--- src/rtl/rx_packet_controller_if.sv ---
// rx_packet_controller_if: signal bundle between the packet controller, the
// serial byte receiver and the two player requesters.
//   rx_ready / rx_data  receiver byte-done pulse and the byte (valid one cycle later)
//   rx_reset            receiver reset pulse issued on an inter-byte timeout
//   pN_cmd/valid/ack    per-player command valid/ack handshake
//   err_count           saturating protocol error count
//   busy                controller is inside a packet
// Modport master is the controller; slave is the receiver / game-logic side.
interface rx_packet_controller_if #(
    parameter int unsigned ERR_W = 8
);
    logic             rx_ready;
    logic [7:0]       rx_data;
    logic             rx_reset;
    logic [7:0]       p1_cmd;
    logic             p1_valid;
    logic             p1_ack;
    logic [7:0]       p2_cmd;
    logic             p2_valid;
    logic             p2_ack;
    logic [ERR_W-1:0] err_count;
    logic             busy;

    modport master (
        input  rx_ready, rx_data, p1_ack, p2_ack,
        output rx_reset, p1_cmd, p1_valid, p2_cmd, p2_valid, err_count, busy
    );

    modport slave (
        output rx_ready, rx_data, p1_ack, p2_ack,
        input  rx_reset, p1_cmd, p1_valid, p2_cmd, p2_valid, err_count, busy
    );
endinterface

--- src/rtl/rx_packet_controller.sv ---
// rx_packet_controller: assembles receiver bytes into paddle-command packets
// (HEADER, ID, CMD[, SUM]) and hands each command to player 1 or player 2
// over a valid/ack handshake. Inter-byte timeouts resynchronise the receiver.
// Ports:
//   bounderClock  baud-rate clock, posedge
//   reset         asynchronous, active-high
//   bus           rx_packet_controller_if.master (receiver, players, status)
// Optional feature: define RX_PKT_CHECKSUM_EN for 4-byte packets whose last
// byte must equal HEADER^ID^CMD; undefined gives 3-byte packets.
module rx_packet_controller #(
    parameter logic [7:0]  HEADER  = 8'hA5,
    parameter logic [15:0] TIMEOUT = 16'd40,
    parameter int unsigned ERR_W   = 8
) (
    input  logic                  bounderClock,
    input  logic                  reset,
    rx_packet_controller_if.master bus
);
    localparam logic [7:0] ID_P1 = 8'h01;
    localparam logic [7:0] ID_P2 = 8'h02;

    typedef enum logic [2:0] {
        HUNT,
        GET_ID,
        GET_CMD,
`ifdef RX_PKT_CHECKSUM_EN
        GET_SUM,
`endif
        DISPATCH
    } state_t;

    state_t           state;
    state_t           next_state;
    logic             rdy_d;
    logic [15:0]      timer;
    logic             to_p2;
    logic [7:0]       cmd_q;
    logic             rx_reset_q;
    logic [7:0]       p1_cmd_q;
    logic             p1_valid_q;
    logic [7:0]       p2_cmd_q;
    logic             p2_valid_q;
    logic [ERR_W-1:0] err_q;
    logic             busy_q;

    logic             byte_c;
    logic             in_get_c;
    logic             timeout_c;
    logic             err_c;
    logic             latch_id_c;
    logic             latch_cmd_c;
    logic             load1_c;
    logic             load2_c;

    // The byte is presented one cycle after the receiver strobe; DISPATCH never takes one.
    assign byte_c    = rdy_d && (state != DISPATCH);
    assign in_get_c  = (state != HUNT) && (state != DISPATCH);
    assign timeout_c = in_get_c && (timer == TIMEOUT - 16'd1);

    // State register
    always_ff @(posedge bounderClock or posedge reset) begin
        if (reset) begin
            state <= HUNT;
        end else begin
            state <= next_state;
        end
    end

    // Next-state and per-cycle strobes; a timeout overrides any byte in the same cycle.
    always_comb begin
        next_state  = state;
        err_c       = 1'b0;
        latch_id_c  = 1'b0;
        latch_cmd_c = 1'b0;
        load1_c     = 1'b0;
        load2_c     = 1'b0;
        if (timeout_c) begin
            next_state = HUNT;
            err_c      = 1'b1;
        end else begin
            case (state)
                HUNT: begin
                    if (byte_c && (bus.rx_data == HEADER)) next_state = GET_ID;
                end
                GET_ID: begin
                    // A repeated HEADER keeps us waiting for the ID (resync).
                    if (byte_c && (bus.rx_data != HEADER)) begin
                        if ((bus.rx_data == ID_P1) || (bus.rx_data == ID_P2)) begin
                            latch_id_c = 1'b1;
                            next_state = GET_CMD;
                        end else begin
                            err_c      = 1'b1;
                            next_state = HUNT;
                        end
                    end
                end
                GET_CMD: begin
                    if (byte_c) begin
                        latch_cmd_c = 1'b1;
`ifdef RX_PKT_CHECKSUM_EN
                        next_state  = GET_SUM;
`else
                        next_state  = DISPATCH;
`endif
                    end
                end
`ifdef RX_PKT_CHECKSUM_EN
                GET_SUM: begin
                    if (byte_c) begin
                        if (bus.rx_data == (HEADER ^ (to_p2 ? ID_P2 : ID_P1) ^ cmd_q)) begin
                            next_state = DISPATCH;
                        end else begin
                            err_c      = 1'b1;
                            next_state = HUNT;
                        end
                    end
                end
`endif
                DISPATCH: begin
                    // A slot is free if empty or being consumed on this very edge.
                    next_state = HUNT;
                    if (!to_p2) begin
                        if (!p1_valid_q || bus.p1_ack) load1_c = 1'b1;
                        else                           err_c   = 1'b1;
                    end else begin
                        if (!p2_valid_q || bus.p2_ack) load2_c = 1'b1;
                        else                           err_c   = 1'b1;
                    end
                end
                default: next_state = HUNT;
            endcase
        end
    end

    // Datapath, timer and registered outputs
    always_ff @(posedge bounderClock or posedge reset) begin
        if (reset) begin
            rdy_d      <= 1'b0;
            timer      <= '0;
            to_p2      <= 1'b0;
            cmd_q      <= '0;
            rx_reset_q <= 1'b0;
            p1_cmd_q   <= '0;
            p1_valid_q <= 1'b0;
            p2_cmd_q   <= '0;
            p2_valid_q <= 1'b0;
            err_q      <= '0;
            busy_q     <= 1'b0;
        end else begin
            rdy_d      <= bus.rx_ready;
            rx_reset_q <= timeout_c;
            busy_q     <= (next_state != HUNT);

            if (in_get_c && !timeout_c && !byte_c) timer <= timer + 16'd1;
            else                                   timer <= '0;

            if (latch_id_c)  to_p2 <= (bus.rx_data == ID_P2);
            if (latch_cmd_c) cmd_q <= bus.rx_data;

            if (load1_c) begin
                p1_cmd_q   <= cmd_q;
                p1_valid_q <= 1'b1;
            end else if (bus.p1_ack) begin
                p1_valid_q <= 1'b0;
            end

            if (load2_c) begin
                p2_cmd_q   <= cmd_q;
                p2_valid_q <= 1'b1;
            end else if (bus.p2_ack) begin
                p2_valid_q <= 1'b0;
            end

            if (err_c && (err_q != {ERR_W{1'b1}})) err_q <= err_q + ERR_W'(1);
        end
    end

    assign bus.rx_reset  = rx_reset_q;
    assign bus.p1_cmd    = p1_cmd_q;
    assign bus.p1_valid  = p1_valid_q;
    assign bus.p2_cmd    = p2_cmd_q;
    assign bus.p2_valid  = p2_valid_q;
    assign bus.err_count = err_q;
    assign bus.busy      = busy_q;
endmodule

--- src/flat_wrapper.sv ---
// flat-port wrapper written by rule: the top's interface ports become plain ports
module rx_packet_controller_flat 
#(
    parameter logic [7:0]  HEADER  = 8'hA5,
    parameter logic [15:0] TIMEOUT = 16'd40,
    parameter int unsigned ERR_W   = 8
)
  (bounderClock, reset, bus_rx_ready, bus_rx_data, bus_p1_ack, bus_p2_ack, bus_rx_reset, bus_p1_cmd, bus_p1_valid, bus_p2_cmd, bus_p2_valid, bus_err_count, bus_busy);
  rx_packet_controller_if #(.ERR_W(ERR_W)) bus_i ();
  input  logic bounderClock;
  input  logic reset;
  input wire logic [$bits(bus_i.rx_ready)-1:0] bus_rx_ready;
  input wire logic [$bits(bus_i.rx_data)-1:0] bus_rx_data;
  input wire logic [$bits(bus_i.p1_ack)-1:0] bus_p1_ack;
  input wire logic [$bits(bus_i.p2_ack)-1:0] bus_p2_ack;
  output wire logic [$bits(bus_i.rx_reset)-1:0] bus_rx_reset;
  output wire logic [$bits(bus_i.p1_cmd)-1:0] bus_p1_cmd;
  output wire logic [$bits(bus_i.p1_valid)-1:0] bus_p1_valid;
  output wire logic [$bits(bus_i.p2_cmd)-1:0] bus_p2_cmd;
  output wire logic [$bits(bus_i.p2_valid)-1:0] bus_p2_valid;
  output wire logic [$bits(bus_i.err_count)-1:0] bus_err_count;
  output wire logic [$bits(bus_i.busy)-1:0] bus_busy;
  assign bus_i.rx_ready = bus_rx_ready;
  assign bus_i.rx_data = bus_rx_data;
  assign bus_i.p1_ack = bus_p1_ack;
  assign bus_i.p2_ack = bus_p2_ack;
  assign bus_rx_reset = bus_i.rx_reset;
  assign bus_p1_cmd = bus_i.p1_cmd;
  assign bus_p1_valid = bus_i.p1_valid;
  assign bus_p2_cmd = bus_i.p2_cmd;
  assign bus_p2_valid = bus_i.p2_valid;
  assign bus_err_count = bus_i.err_count;
  assign bus_busy = bus_i.busy;
  rx_packet_controller #(.HEADER(HEADER), .TIMEOUT(TIMEOUT), .ERR_W(ERR_W)) u_core (.bounderClock(bounderClock), .reset(reset), .bus(bus_i));
endmodule
--- config.mk ---
export PLATFORM = ihp-sg13g2
export DESIGN_NAME = rx_packet_controller_flat
export DESIGN_NICKNAME = d
export VERILOG_FILES = /design/src/rtl/rx_packet_controller_if.sv /design/src/rtl/rx_packet_controller.sv /design/src/flat_wrapper.sv
export SDC_FILE = /design/constraint.sdc
export NUM_CORES = 1
export LEC_CHECK = 0
export BUFFER_PORTS_ARGS = -buffer_cell sg13g2_buf_2
export CORE_ASPECT_RATIO = 1.2
export CORE_MARGIN = 25
export CORE_UTILIZATION = 50
export CTS_CLUSTER_DIAMETER = 30
export DETAILED_ROUTE_END_ITERATION = 6
export HOLD_SLACK_MARGIN = 0.15
export PLACE_DENSITY = 0.69
export SLEW_MARGIN = 20
export SYNTH_ARGS = -nofsm -noshare
export SYNTH_HDL_FRONTEND = slang
export SYNTH_SLANG_ARGS = --single-unit
--- constraint.sdc ---
create_clock -name bounderClock -period 1.8 [get_ports bounderClock]
set_clock_uncertainty 0.1 [all_clocks]
set_input_delay 0.18 -clock bounderClock [delete_from_list [all_inputs] [get_ports bounderClock]]
set_output_delay 0.18 -clock bounderClock [all_outputs]
set_load 0.02 [all_outputs]
* Word-level counts from Yosys, hierarchy flattened
Cells that the tools add are included.
Word-level totals: flip-flop bits (word level) 57, output and inout port bits 28, logic and storage cells 77
Cells by class: add/sub/neg operators 2, equality and inequality tests 10, muxes and demuxes 33, reductions and logical operators 20
Operators by type and width (number):
- $mux W1 | 25
- $add A16 B1 Y16 const B | 1
- $eq A16 B6 Y1 const B | 1
- $mux W16 | 1
- $ne A8 B8 Y1 const B | 2
- $mux W3 | 4
- $pmux W3 S3 | 1
- $add A8 B1 Y8 const B | 1
- $eq A8 B1 Y1 const B | 1
- $eq A8 B2 Y1 const B | 1
- $eq A8 B8 Y1 const B | 1
- $logic_and A1 B1 Y1 | 8
- $eq A3 B2 Y1 const B | 2
- $reduce_bool A3 Y1 | 2
- $logic_not A1 Y1 | 4
- $reduce_bool A2 Y1 | 2
- $eq A3 B1 Y1 const B | 1
- $logic_not A3 Y1 | 1
- $logic_or A1 B1 Y1 | 3
- $ne A3 B2 Y1 const B | 1
- $mux W2 | 1
- $pmux W1 S2 | 1

* Longest topological paths before layout
Gate-level depths: netlist (run 1).
depth after elaboration 7, mapped depth 7

* Worst setup path before layout (run 1)
No wires, ideal clock.
path type register to register, start register u_core.timer[0], end register u_core.err_q[4], in the netlist u_core.bus.err_count[4], arrival time 1028 ps, data required time 1578 ps, slack 549 ps, stages on the path, launching flop included 7, buffers on the path 1, period minus slack after synthesis 1251 ps, cells stage by stage dfrbpq_1 -> nand3_1 -> nor4_1 -> nand4_1 -> buf_4 -> a21oi_2 -> mux2_1
Between the ends: longest elaborated chain between the ends 4
Ends and longest elaborated chain:
- from (decl) | RTL line rx_packet_controller.sv:35 | logic [15:0] timer;
- from (signal assigned) | RTL line rx_packet_controller.sv:154 | if (in_get_c && !timeout_c && !byte_c) timer <= timer + 16'd1;
- $eq A16 B6 Y1 | RTL line rx_packet_controller.sv:58 | assign timeout_c = in_get_c && (timer == TIMEOUT - 16'd1);
- $logic_and A1 B1 Y1 | RTL line rx_packet_controller.sv:58
- $mux W1 | RTL line rx_packet_controller.sv:77 | if (timeout_c) begin
- $logic_and A1 B1 Y1 | RTL line rx_packet_controller.sv:174 | if (err_c && (err_q != {ERR_W{1'b1}})) err_q <= err_q + ERR_W'(1);
- to (signal assigned) | RTL line rx_packet_controller.sv:174
- to (decl) | RTL line rx_packet_controller.sv:43 | logic [ERR_W-1:0] err_q;
Every way passes these cells. A chain may end at the register's enable or synchronous reset.

* Worst setup path in the final report (run 1)
start input port bus_rx_data[1], end register u_core.err_q[6], in the netlist u_core.bus.err_count[6]
Between the ends: longest elaborated chain between the ends 7, elaborated cells on any way between the ends 10, classes of those cells eq/ne: 3; mux: 4; reduce/logical: 3
Ends and longest elaborated chain:
- from (decl) | RTL line flat_wrapper.sv:13 | input wire logic [$bits(bus_i.rx_data)-1:0] bus_rx_data;
- $eq A8 B1 Y1 / $eq A8 B2 Y1 (equally long branches) | RTL line rx_packet_controller.sv:88 | if ((bus.rx_data == ID_P1) || (bus.rx_data == ID_P2)) begin
- $logic_or A1 B1 Y1 | RTL line rx_packet_controller.sv:88
- $mux W1 | RTL line rx_packet_controller.sv:88
- $mux W1 (*) | RTL line rx_packet_controller.sv:87 | if (byte_c && (bus.rx_data != HEADER)) begin
- $pmux W1 S2 (*) | RTL line rx_packet_controller.sv:81 | case (state)
- $mux W1 (*) | RTL line rx_packet_controller.sv:77
- $logic_and A1 B1 Y1 (*) | RTL line rx_packet_controller.sv:174
Every way passes the cells marked *; elsewhere a longest branch is shown, timed or not.

==> results.py, run 1 <==
metrics = {
    "run_status": {
        "status": "complete, no violations",
    },
    "clocking": {
        "cts_root_buf": "buf_4",
        "cts_max_path_buffers": 2,
        "post-cts-setup-buffers": 0,
        "clk_latency_ns": 0.24,
        "ctsHtreeMaxLevel": 3,
        "numClockSinks": 56,
        "cts-buffers-inserted": 9,
        "cts_tree": "done",
        "clkTransAtPathRegs_ns": 0.05,
    },
    "drt": {
        "ant_nets": 0,
        "drt_first_pass_iters": 4,
        "routed_wirelength_um": 7590,
        "vias_per_cell": 6.13,
        "drc": 0,
        "via_count": 1844,
        "routedWlPerCell_um": 25.2,
        "drtIter0Drc": 70,
    },
    "pwr": {
        "peakVddDrop_mv": 2.42,
        "total_leakage_power_uw": 0.256,
        "clockPowerShare_pct": 19.8,
        "power.internal_uw": 1890,
        "p_comb_share_pct": 3.0,
        "p_switching_uw": 289,
        "switching_share_pct": 13.3,
        "p_seq_share_pct": 77.1,
        "power.density_nw_per_um2": 397,
    },
    "global_routing": {
        "track_usage_pct": 5.05,
        "grt_max_degree": 9,
        "grt_pass1_wl_um": 12500,
        "grt_pass1_vias": 1996,
        "overflow": 0,
        "antenna_found_initial": 0,
    },
    "yosys": {
        "synth_comb_area_leader": "simple AND/OR/NAND/NOR gates",
        "synthMuxAreaShare_pct": 12.1,
        "synth.yosys.seq_area_share_pct": 57.4,
        "ys.flop_type": "dfrbpq_1",
        "netlist_instances": 230,
        "synth_xor_area_share_pct": 5.16,
        "synth-seq-cells": 56,
        "avgSynthCellArea_um2": 20.8,
        "syn-cell-area_um2": 4780,
        "synth_top_area_share_pct": 57.4,
        "synth_compound_area_share_pct": 3.83,
        "synth.area.top_cells": "dfrbpq_1, mux2_1, nor2_1",
        "ys_warn_count": 1,
        "yosysTopAreaCell": "dfrbpq_1",
        "synth_cell_types": 32,
        "synthSimpleGateAreaFrac_pct": 18.3,
        "syn_nets": 243,
    },
    "timing": {
        "relSlewSlack_pct": 82.2,
        "worst_pin_slew_ns": 0.446,
        "finalCritPeriodShare_pct": 88.7,
        "min_period_ns": 1.60,
        "setup_violations": 0,
        "tns_ns": 0,
        "setup_slack_ns": 0.203,
        "fmaxAchievable_ghz": 0.626,
        "holdWs_ns": 0.214,
        "slew_violations": 0,
        "rsz0062_at_grt": "false",
        "hold_violations": 0,
        "drv_fanout": 0,
    },
    "layout": {
        "syn_to_final_growth_pct": 14.9,
        "final_common_cell": "dfrbpq_1",
        "drive_gt1_share_pct": 21.3,
        "layout.cells.non_filler": 301,
        "layout.nets": 316,
        "antenna_cells": 0,
        "final_core_util_pct": 60.6,
        "final_cell_mix": "dfrbpq_1, buf_2, mux2_1",
    },
    "floorplan": {
        "coreArea_um2": 9060,
        "ios": 41,
        "fp.dieH_um": 157,
        "dieArea_um2": 21900,
        "die_w_um": 139,
        "initial_core_util_pct": 52.8,
        "rows": 27,
        "well_tap_count": 0,
    },
    "setup_path": {
        "end_kind": "flip-flop",
        "crit_required_ns": 1.82,
        "r2r_cells": 6,
        "cp.arrival_ns": 1.62,
        "worstSetupPathType": "in -> reg",
        "reg2reg_to": "u_core.bus.err_count[6]",
        "start_kind": "input pin",
        "crit_fanout": 8,
        "reg2reg_from": "u_core.timer[0]",
        "rrSetupSlack_ns": 0.29,
    },
    "placement": {
        "io_buffers": 40,
        "dp.cells": 280,
        "place_hpwl_um": 5840,
        "place_ws_ns": 0.282,
        "gp_congestion": 0.515,
    },
    "worst_hold_path": {
        "hold_path_class": "reg -> reg",
        "min_to": "u_core.timer[0]",
        "hold_path.startpoint": "u_core.timer[0]",
        "hold_depth": 1,
    },
    "run": {
        "max_cap_violations": 0,
    },
}
## power groups by stage
| stage | Sequential [µW] | Clock (µW) | Combinational (µW) |
|---|---|---|---|
| after floorplan | 1710 | 0 | 24.6 |
| after global placement | 1710 | 0 | 49.5 |
| after detailed placement | 1710 | 0 | 50.5 |
| after CTS | 1680 | 449 | 66.6 |
| after global routing | 1680 | 498 | 72.7 |
| final | 1680 | 433 | 66.2 |
## cell usage after synthesis (5+ instances only)
master,n
a21oi_1,6
a21oi_2,5
dfrbpq_1,56
inv_1,10
mux2_1,32
nand2_1,15
nand3_1,8
nand4_1,9
nor2_1,27
nor3_1,5
nor4_1,5
xnor2_1,10
xor2_1,7
## flip-flops by register name (all words and copies together), names as in the netlist
signal / count
u_core.bus.busy: 1
u_core.timer: 16
u_core.bus.rx_reset: 1
u_core.state: 2
u_core.bus.p1_valid: 1
u_core.bus.p2_cmd: 8
u_core.to_p2: 1
u_core.cmd_q: 8
u_core.bus.p2_valid: 1
u_core.bus.err_count: 8
u_core.bus.p1_cmd: 8
u_core.rdy_d: 1
## area by class of cell
cell class	instances	area, µm²
fill	436	3570
timing repair buffer	68	680
inverter	10	54.4
sequential	56	2740
multi-input combinational	158	1880
clock buffer	9	131
## worst max path at each step
stage,from,end,slack [ns],cells after the start
3_3_place_gp,u_core.timer[0],u_core.bus.err_count[6],0.35,6
3_5_place_dp,u_core.timer[0],u_core.bus.err_count[6],0.28,6
6_report,bus_rx_data[1],u_core.bus.err_count[6],0.20,8
2_1_floorplan,reset,u_core.bus.busy,0.33,1
4_1_cts,bus_rx_data[1],u_core.bus.err_count[6],0.22,8
5_1_grt,bus_rx_data[6],u_core.bus.err_count[6],0.12,8
## metal layers
layer	track usage (%)	wire (µm)	part of all wire (%)	vias to the layer above
Metal1	-	-	-	989
Metal3	7.76	3460	46	25
Metal5	0	0	0	-
Metal4	0.0213	102	1.3	0
Metal2	13.1	4030	53	830
## metrics by stage
step / power [µW] / cell area (µm²)
after detailed placement: 1760 / 5170
after CTS: 2200 / 5490
after floorplan: 1730 / 4780
final: 2180 / 5490
after global routing: 2250 / 5490
after global placement: 1760 / 5170
## worst max-delay path: stages
cell and delay, ns:
dlygate4sd3_1 0.36, buf_2 0.11, nor4_2 0.19, a21oi_1 0.15, a22oi_1 0.11, buf_1 0.23
a21oi_1 0.13, mux2_1 0.15
## kinds of logic after synthesis
group           count (synthesis)
compound gates                 16
xor+xnor                       17
buf+inv                        16
flops                          56
mux                            32
simple gates                   93
## what timing repair did
action / 4_1_cts / 5_1_grt
hold buffers: 12 / 0
gates resized for setup: 0 / 0
setup endpoints to repair: 0 / 0
hold endpoints to repair: 15 / 0
No activity file was read; power rests on OpenSTA's default activity.
==> run 2: changes to the inputs <==
clock period = 1.6 ns   (was 1.8 ns; I/O delays follow)
==> results.py, run 2 (synthesis results as in run 1) <==
metrics = {
    "pwr": {
        "total_leakage_power_uw": 0.249,
        "p_seq_share_pct": 76.9,
        "clockPowerShare_pct": 20.0,
        "switching_share_pct": 13.5,
        "power_uw": 2460,
        "power.internal_uw": 2130,
        "p_comb_share_pct": 3.1,
        "power.density_nw_per_um2": 444,
        "p_switching_uw": 331,
        "peakVddDrop_mv": 5.87,
    },
    "setup_path": {
        "crit_chain": "dlygate4sd3_1, buf_2, xor2_1, nand4_1, a22oi_1, buf_2, a21oi_1, mux2_1",
        "path_buf_inv": 3,
        "crit_fanout": 8,
        "cp.arrival_ns": 1.50,
        "crit_family": "buffers and inverters",
        "crit_top_cell": "buf_2",
        "reg2reg_to": "u_core.bus.err_count[6]",
        "max_stage_delay_ns": 0.36,
        "r2r_cells": 6,
        "crit_required_ns": 1.62,
        "rrSetupSlack_ns": 0.14,
        "start_kind": "input pin",
        "end_kind": "flip-flop",
        "slowest_stage": "dlygate4sd3_1",
        "reg2reg_from": "u_core.timer[0]",
        "worstSetupPathType": "in -> reg",
    },
    "floorplan": {
        "fp.dieH_um": 157,
        "die_w_um": 139,
        "dieArea_um2": 21900,
        "coreArea_um2": 9060,
        "well_tap_count": 0,
        "ios": 41,
        "rows": 27,
        "initial_core_util_pct": 52.8,
    },
    "drt": {
        "drtIter0Drc": 86,
        "routedWlPerCell_um": 25.3,
        "vias_per_cell": 5.97,
        "drc": 0,
        "routed_wirelength_um": 7830,
        "via_count": 1846,
        "ant_nets": 0,
        "drt_first_pass_iters": 4,
    },
    "layout": {
        "drive_gt1_share_pct": 20.4,
        "final_common_cell": "dfrbpq_1",
        "layout.nets": 324,
        "layout.cells.non_filler": 309,
        "n_fill_cell": 454,
        "final_cell_mix": "dfrbpq_1, buf_2, mux2_1",
        "antenna_cells": 0,
        "top_register": "u_core.timer",
        "largest_register_ffs": 16,
        "syn_to_final_growth_pct": 16.1,
    },
    "timing": {
        "hold_violations": 0,
        "holdWs_ns": 0.217,
        "drv_fanout": 0,
        "relSlewSlack_pct": 89.1,
        "setup_violations": 0,
        "fmaxAchievable_ghz": 0.678,
        "worst_pin_slew_ns": 0.274,
        "min_period_ns": 1.47,
        "finalCritPeriodShare_pct": 92.2,
        "rsz0062_at_grt": "false",
        "tns_ns": 0,
        "slew_violations": 0,
    },
    "worst_hold_path": {
        "hold_path_class": "reg -> reg",
        "hold_depth": 1,
        "min_to": "u_core.timer[0]",
        "hold_path.startpoint": "u_core.timer[0]",
    },
    "clocking": {
        "cts_tree": "done",
        "cts_max_path_buffers": 2,
        "clk_latency_ns": 0.24,
        "ctsHtreeMaxLevel": 3,
        "cts-buffers-inserted": 9,
        "cts_root_buf": "buf_4",
        "clkTransAtPathRegs_ns": 0.05,
        "numClockSinks": 56,
    },
    "placement": {
        "place_hpwl_um": 5900,
        "io_buffers": 40,
        "dp.cells": 288,
        "gp_congestion": 0.513,
    },
    "global_routing": {
        "grt_pass1_wl_um": 12400,
        "grt_pass1_vias": 1934,
        "overflow": 0,
        "grt_max_degree": 9,
        "antenna_found_initial": 0,
        "track_usage_pct": 5.11,
    },
    "run": {
        "max_cap_violations": 0,
    },
    "run_status": {
        "status": "complete, no violations",
    },
}
[run 2: final cells by class]
type,count,area (µm²),area share (%)
clock buffer,9,131,2.35
inverter,10,54.4,0.981
timing repair buffer,76,737,13.3
multi-input combinational,158,1880,33.9
sequential,56,2740,49.4
[run 2: power by group through the flow]
stage                     clock network [µW]  logic (µW)  registers (µW)
final                                    492        76.9            1890
after global routing                     573        84.7            1890
after CTS                                511        77.7            1890
after detailed placement                   0        59.1            1920
after global placement                     0        57.8            1920
after floorplan                            0        27.6            1920
[run 2: worst max path at each step]
stage	slack (ns)	cells past startpoint	from	end
after floorplan	0.15	1	reset	u_core.bus.busy
after global placement	0.22	6	u_core.timer[0]	u_core.bus.err_count[6]
after detailed placement	0.16	6	u_core.timer[0]	u_core.bus.err_count[6]
after CTS	0.08	8	bus_rx_data[1]	u_core.bus.err_count[6]
after global routing	0.003	6	u_core.timer[0]	u_core.bus.err_count[6]
final	0.13	8	bus_rx_data[1]	u_core.bus.err_count[6]
[run 2: what timing repair did]
| action | CTS | global route |
|---|---|---|
| setup endpoints to repair | 0 | 1 |
| hold buffers | 12 | 0 |
| endpoints found under the hold margin | 15 | 0 |
| setup buffers | 0 | 0 |
| gates resized for setup | 0 | 1 |
[run 2: worst register-to-register path, stage by stage, from the launching register on]
cell and delay [ns]:
dfrbpq_1 0.23, nand3_1 0.16, nor4_1 0.19, nand4_1 0.18, buf_1 0.20, a21oi_1 0.13, mux2_1 0.17
[run 2: through the flow]
stage	util [%]	setup WS (ns)	area (µm²)
after floorplan	-	0.151	4780
after global placement	57.6	0.220	5220
after detailed placement	57.6	0.159	5220
after CTS	61.2	0.0788	5550
after global routing	61.2	0.00293	5550
final	61.2	0.125	5550
[run 2: routing by layer]
layer	track usage (%)	routed length, µm
Metal2	13.5	4380
Metal3	7.65	3350
Metal4	0	105
Metal5	0	0
==> run 3: changes to the inputs <==
CELL_PAD_IN_SITES_DETAIL_PLACEMENT = 0   (was not set)
CELL_PAD_IN_SITES_GLOBAL_PLACEMENT = 1   (was not set)
CORE_UTILIZATION = 47   (was 50)
PLACE_DENSITY = 0.78   (was 0.69)
==> results.py, run 3 (synthesis results as in run 1) <==
metrics = {
    "run_status": {
        "status": "complete, no violations",
    },
    "timing": {
        "fmaxAchievable_ghz": 0.657,
        "holdWs_ns": 0.213,
        "setup_slack_ns": 0.0785,
        "hold_violations": 0,
        "min_period_ns": 1.52,
        "slew_violations": 0,
        "setup_violations": 0,
        "tns_ns": 0,
        "worst_pin_slew_ns": 0.306,
        "drv_fanout": 0,
        "relSlewSlack_pct": 87.8,
        "finalCritPeriodShare_pct": 95.1,
        "rsz0062_at_grt": "false",
    },
    "drt": {
        "drc": 0,
        "routedWlPerCell_um": 25.2,
        "drtIter0Drc": 80,
        "via_count": 1781,
        "routed_wirelength_um": 7750,
        "vias_per_cell": 5.78,
        "drt_first_pass_iters": 4,
        "ant_nets": 0,
    },
    "pwr": {
        "total_leakage_power_uw": 0.287,
        "peakVddDrop_mv": 3.84,
        "power.density_nw_per_um2": 440,
        "p_switching_uw": 311,
        "clockPowerShare_pct": 19.4,
        "switching_share_pct": 12.7,
        "power.internal_uw": 2130,
        "p_comb_share_pct": 3.1,
        "p_seq_share_pct": 77.5,
    },
    "floorplan": {
        "well_tap_count": 0,
        "fp.dieH_um": 160,
        "coreArea_um2": 9650,
        "die_w_um": 142,
        "rows": 28,
        "initial_core_util_pct": 49.5,
        "ios": 41,
        "dieArea_um2": 22800,
    },
    "global_routing": {
        "grt_pass1_wl_um": 12500,
        "track_usage_pct": 4.99,
        "overflow": 0,
        "antenna_found_initial": 0,
        "metal2_usage_pct": 13.5,
        "grt_max_degree": 9,
        "grt_use_metal4_pct": 0,
        "grt.metal3_usage_pct": 7.14,
        "top_usage_layer": "Metal2",
        "grt_pass1_vias": 1954,
    },
    "layout": {
        "layout.nets": 323,
        "final_common_cell": "dfrbpq_1",
        "top_register": "u_core.timer",
        "largest_register_ffs": 16,
        "antenna_cells": 0,
        "syn_to_final_growth_pct": 16.1,
        "final_cell_mix": "dfrbpq_1, buf_2, mux2_1",
        "drive_gt1_share_pct": 21.4,
        "regArea_um2": 2740,
        "multi_input_area_um2": 1880,
        "n_fill_cell": 499,
    },
    "run": {
        "max_cap_violations": 0,
    },
    "placement": {
        "place_hpwl_um": 5950,
        "io_buffers": 40,
        "place_ws_ns": 0.155,
        "gp_congestion": 0.519,
    },
    "clocking": {
        "ctsHtreeMaxLevel": 3,
        "cts_tree": "done",
        "numClockSinks": 56,
        "clkTransAtPathRegs_ns": 0.05,
        "cts_root_buf": "buf_4",
        "post-cts-setup-buffers": 0,
        "cts_max_path_buffers": 2,
        "cts-buffers-inserted": 9,
        "clk_latency_ns": 0.24,
    },
    "setup_path": {
        "end_kind": "flip-flop",
        "crit_fanout": 8,
        "crit_required_ns": 1.63,
        "cp.arrival_ns": 1.55,
        "start_kind": "input pin",
        "worstSetupPathType": "in -> reg",
    },
    "worst_hold_path": {
        "hold_path_class": "reg -> reg",
    },
}
[run 3: changes by cell type in the layout (fill, tap and decap cells not counted), sizes merged]
cell and change:
dlygate4sd3 -1
[run 3: worst paths after layout]
path	start	slack, ns	depth (start not counted)	endpoint
hold / removal	u_core.timer[0]	0.21	1	u_core.timer[0]
setup / recovery	bus_rx_data[1]	0.08	8	u_core.bus.err_count[6]
hold reg to reg	u_core.timer[0]	0.21	1	u_core.timer[0]
min in group asynchronous	reset	0.22	2	u_core.bus.err_count[7]
max in group asynchronous	reset	0.82	4	u_core.bus.p1_cmd[5]
setup reg to reg	u_core.timer[0]	0.15	6	u_core.bus.err_count[6]
[run 3: layout make-up]
type / count / share of cell area [%]
Clock buffer: 9 / 2.35
Inverter: 10 / 0.980
Multi-Input combinational cell: 158 / 33.9
Sequential cell: 56 / 49.4
Timing Repair Buffer: 75 / 13.3
[run 3: power by group through the flow]
stage	combinational (µW)	sequential [µW]	clock [µW]
floorplan	27.6	1920	0
global placement	59.0	1920	0
detailed placement	59.7	1920	0
CTS	76.9	1890	496
global route	83.7	1890	547
finish	75.7	1890	473
[run 3: through the flow]
stage               util, %  area (µm²)  instances  total power [µW]
floorplan                 -        4780        230              1950
global placement       54.3        5240        288              1980
detailed placement     54.3        5240        288              1980
CTS                    57.5        5550        308              2470
global route           57.5        5550        308              2520
finish                 57.5        5550        308              2440
[run 3: routing by layer]
layer   up-vias  routed length (µm)
Metal2      763                4560
Metal5        -                   0
Metal4        0                  71
Metal1     1003                   -
Metal3       15                3120
[run 3: critical path: stages]
cell           delay [ns]
dlygate4sd3_1        0.37
buf_2                0.11
nor4_2               0.19
a21oi_1              0.14
a22oi_1              0.09
buf_1                0.22
a21oi_1              0.12
mux2_1               0.15
[run 3: timing repair]
item / 4_1_cts / 5_1_grt
hold buffers: 11 / 0
endpoints found under the hold margin: 13 / 0
setup endpoints to repair: 0 / 0
resized for setup: 0 / 0
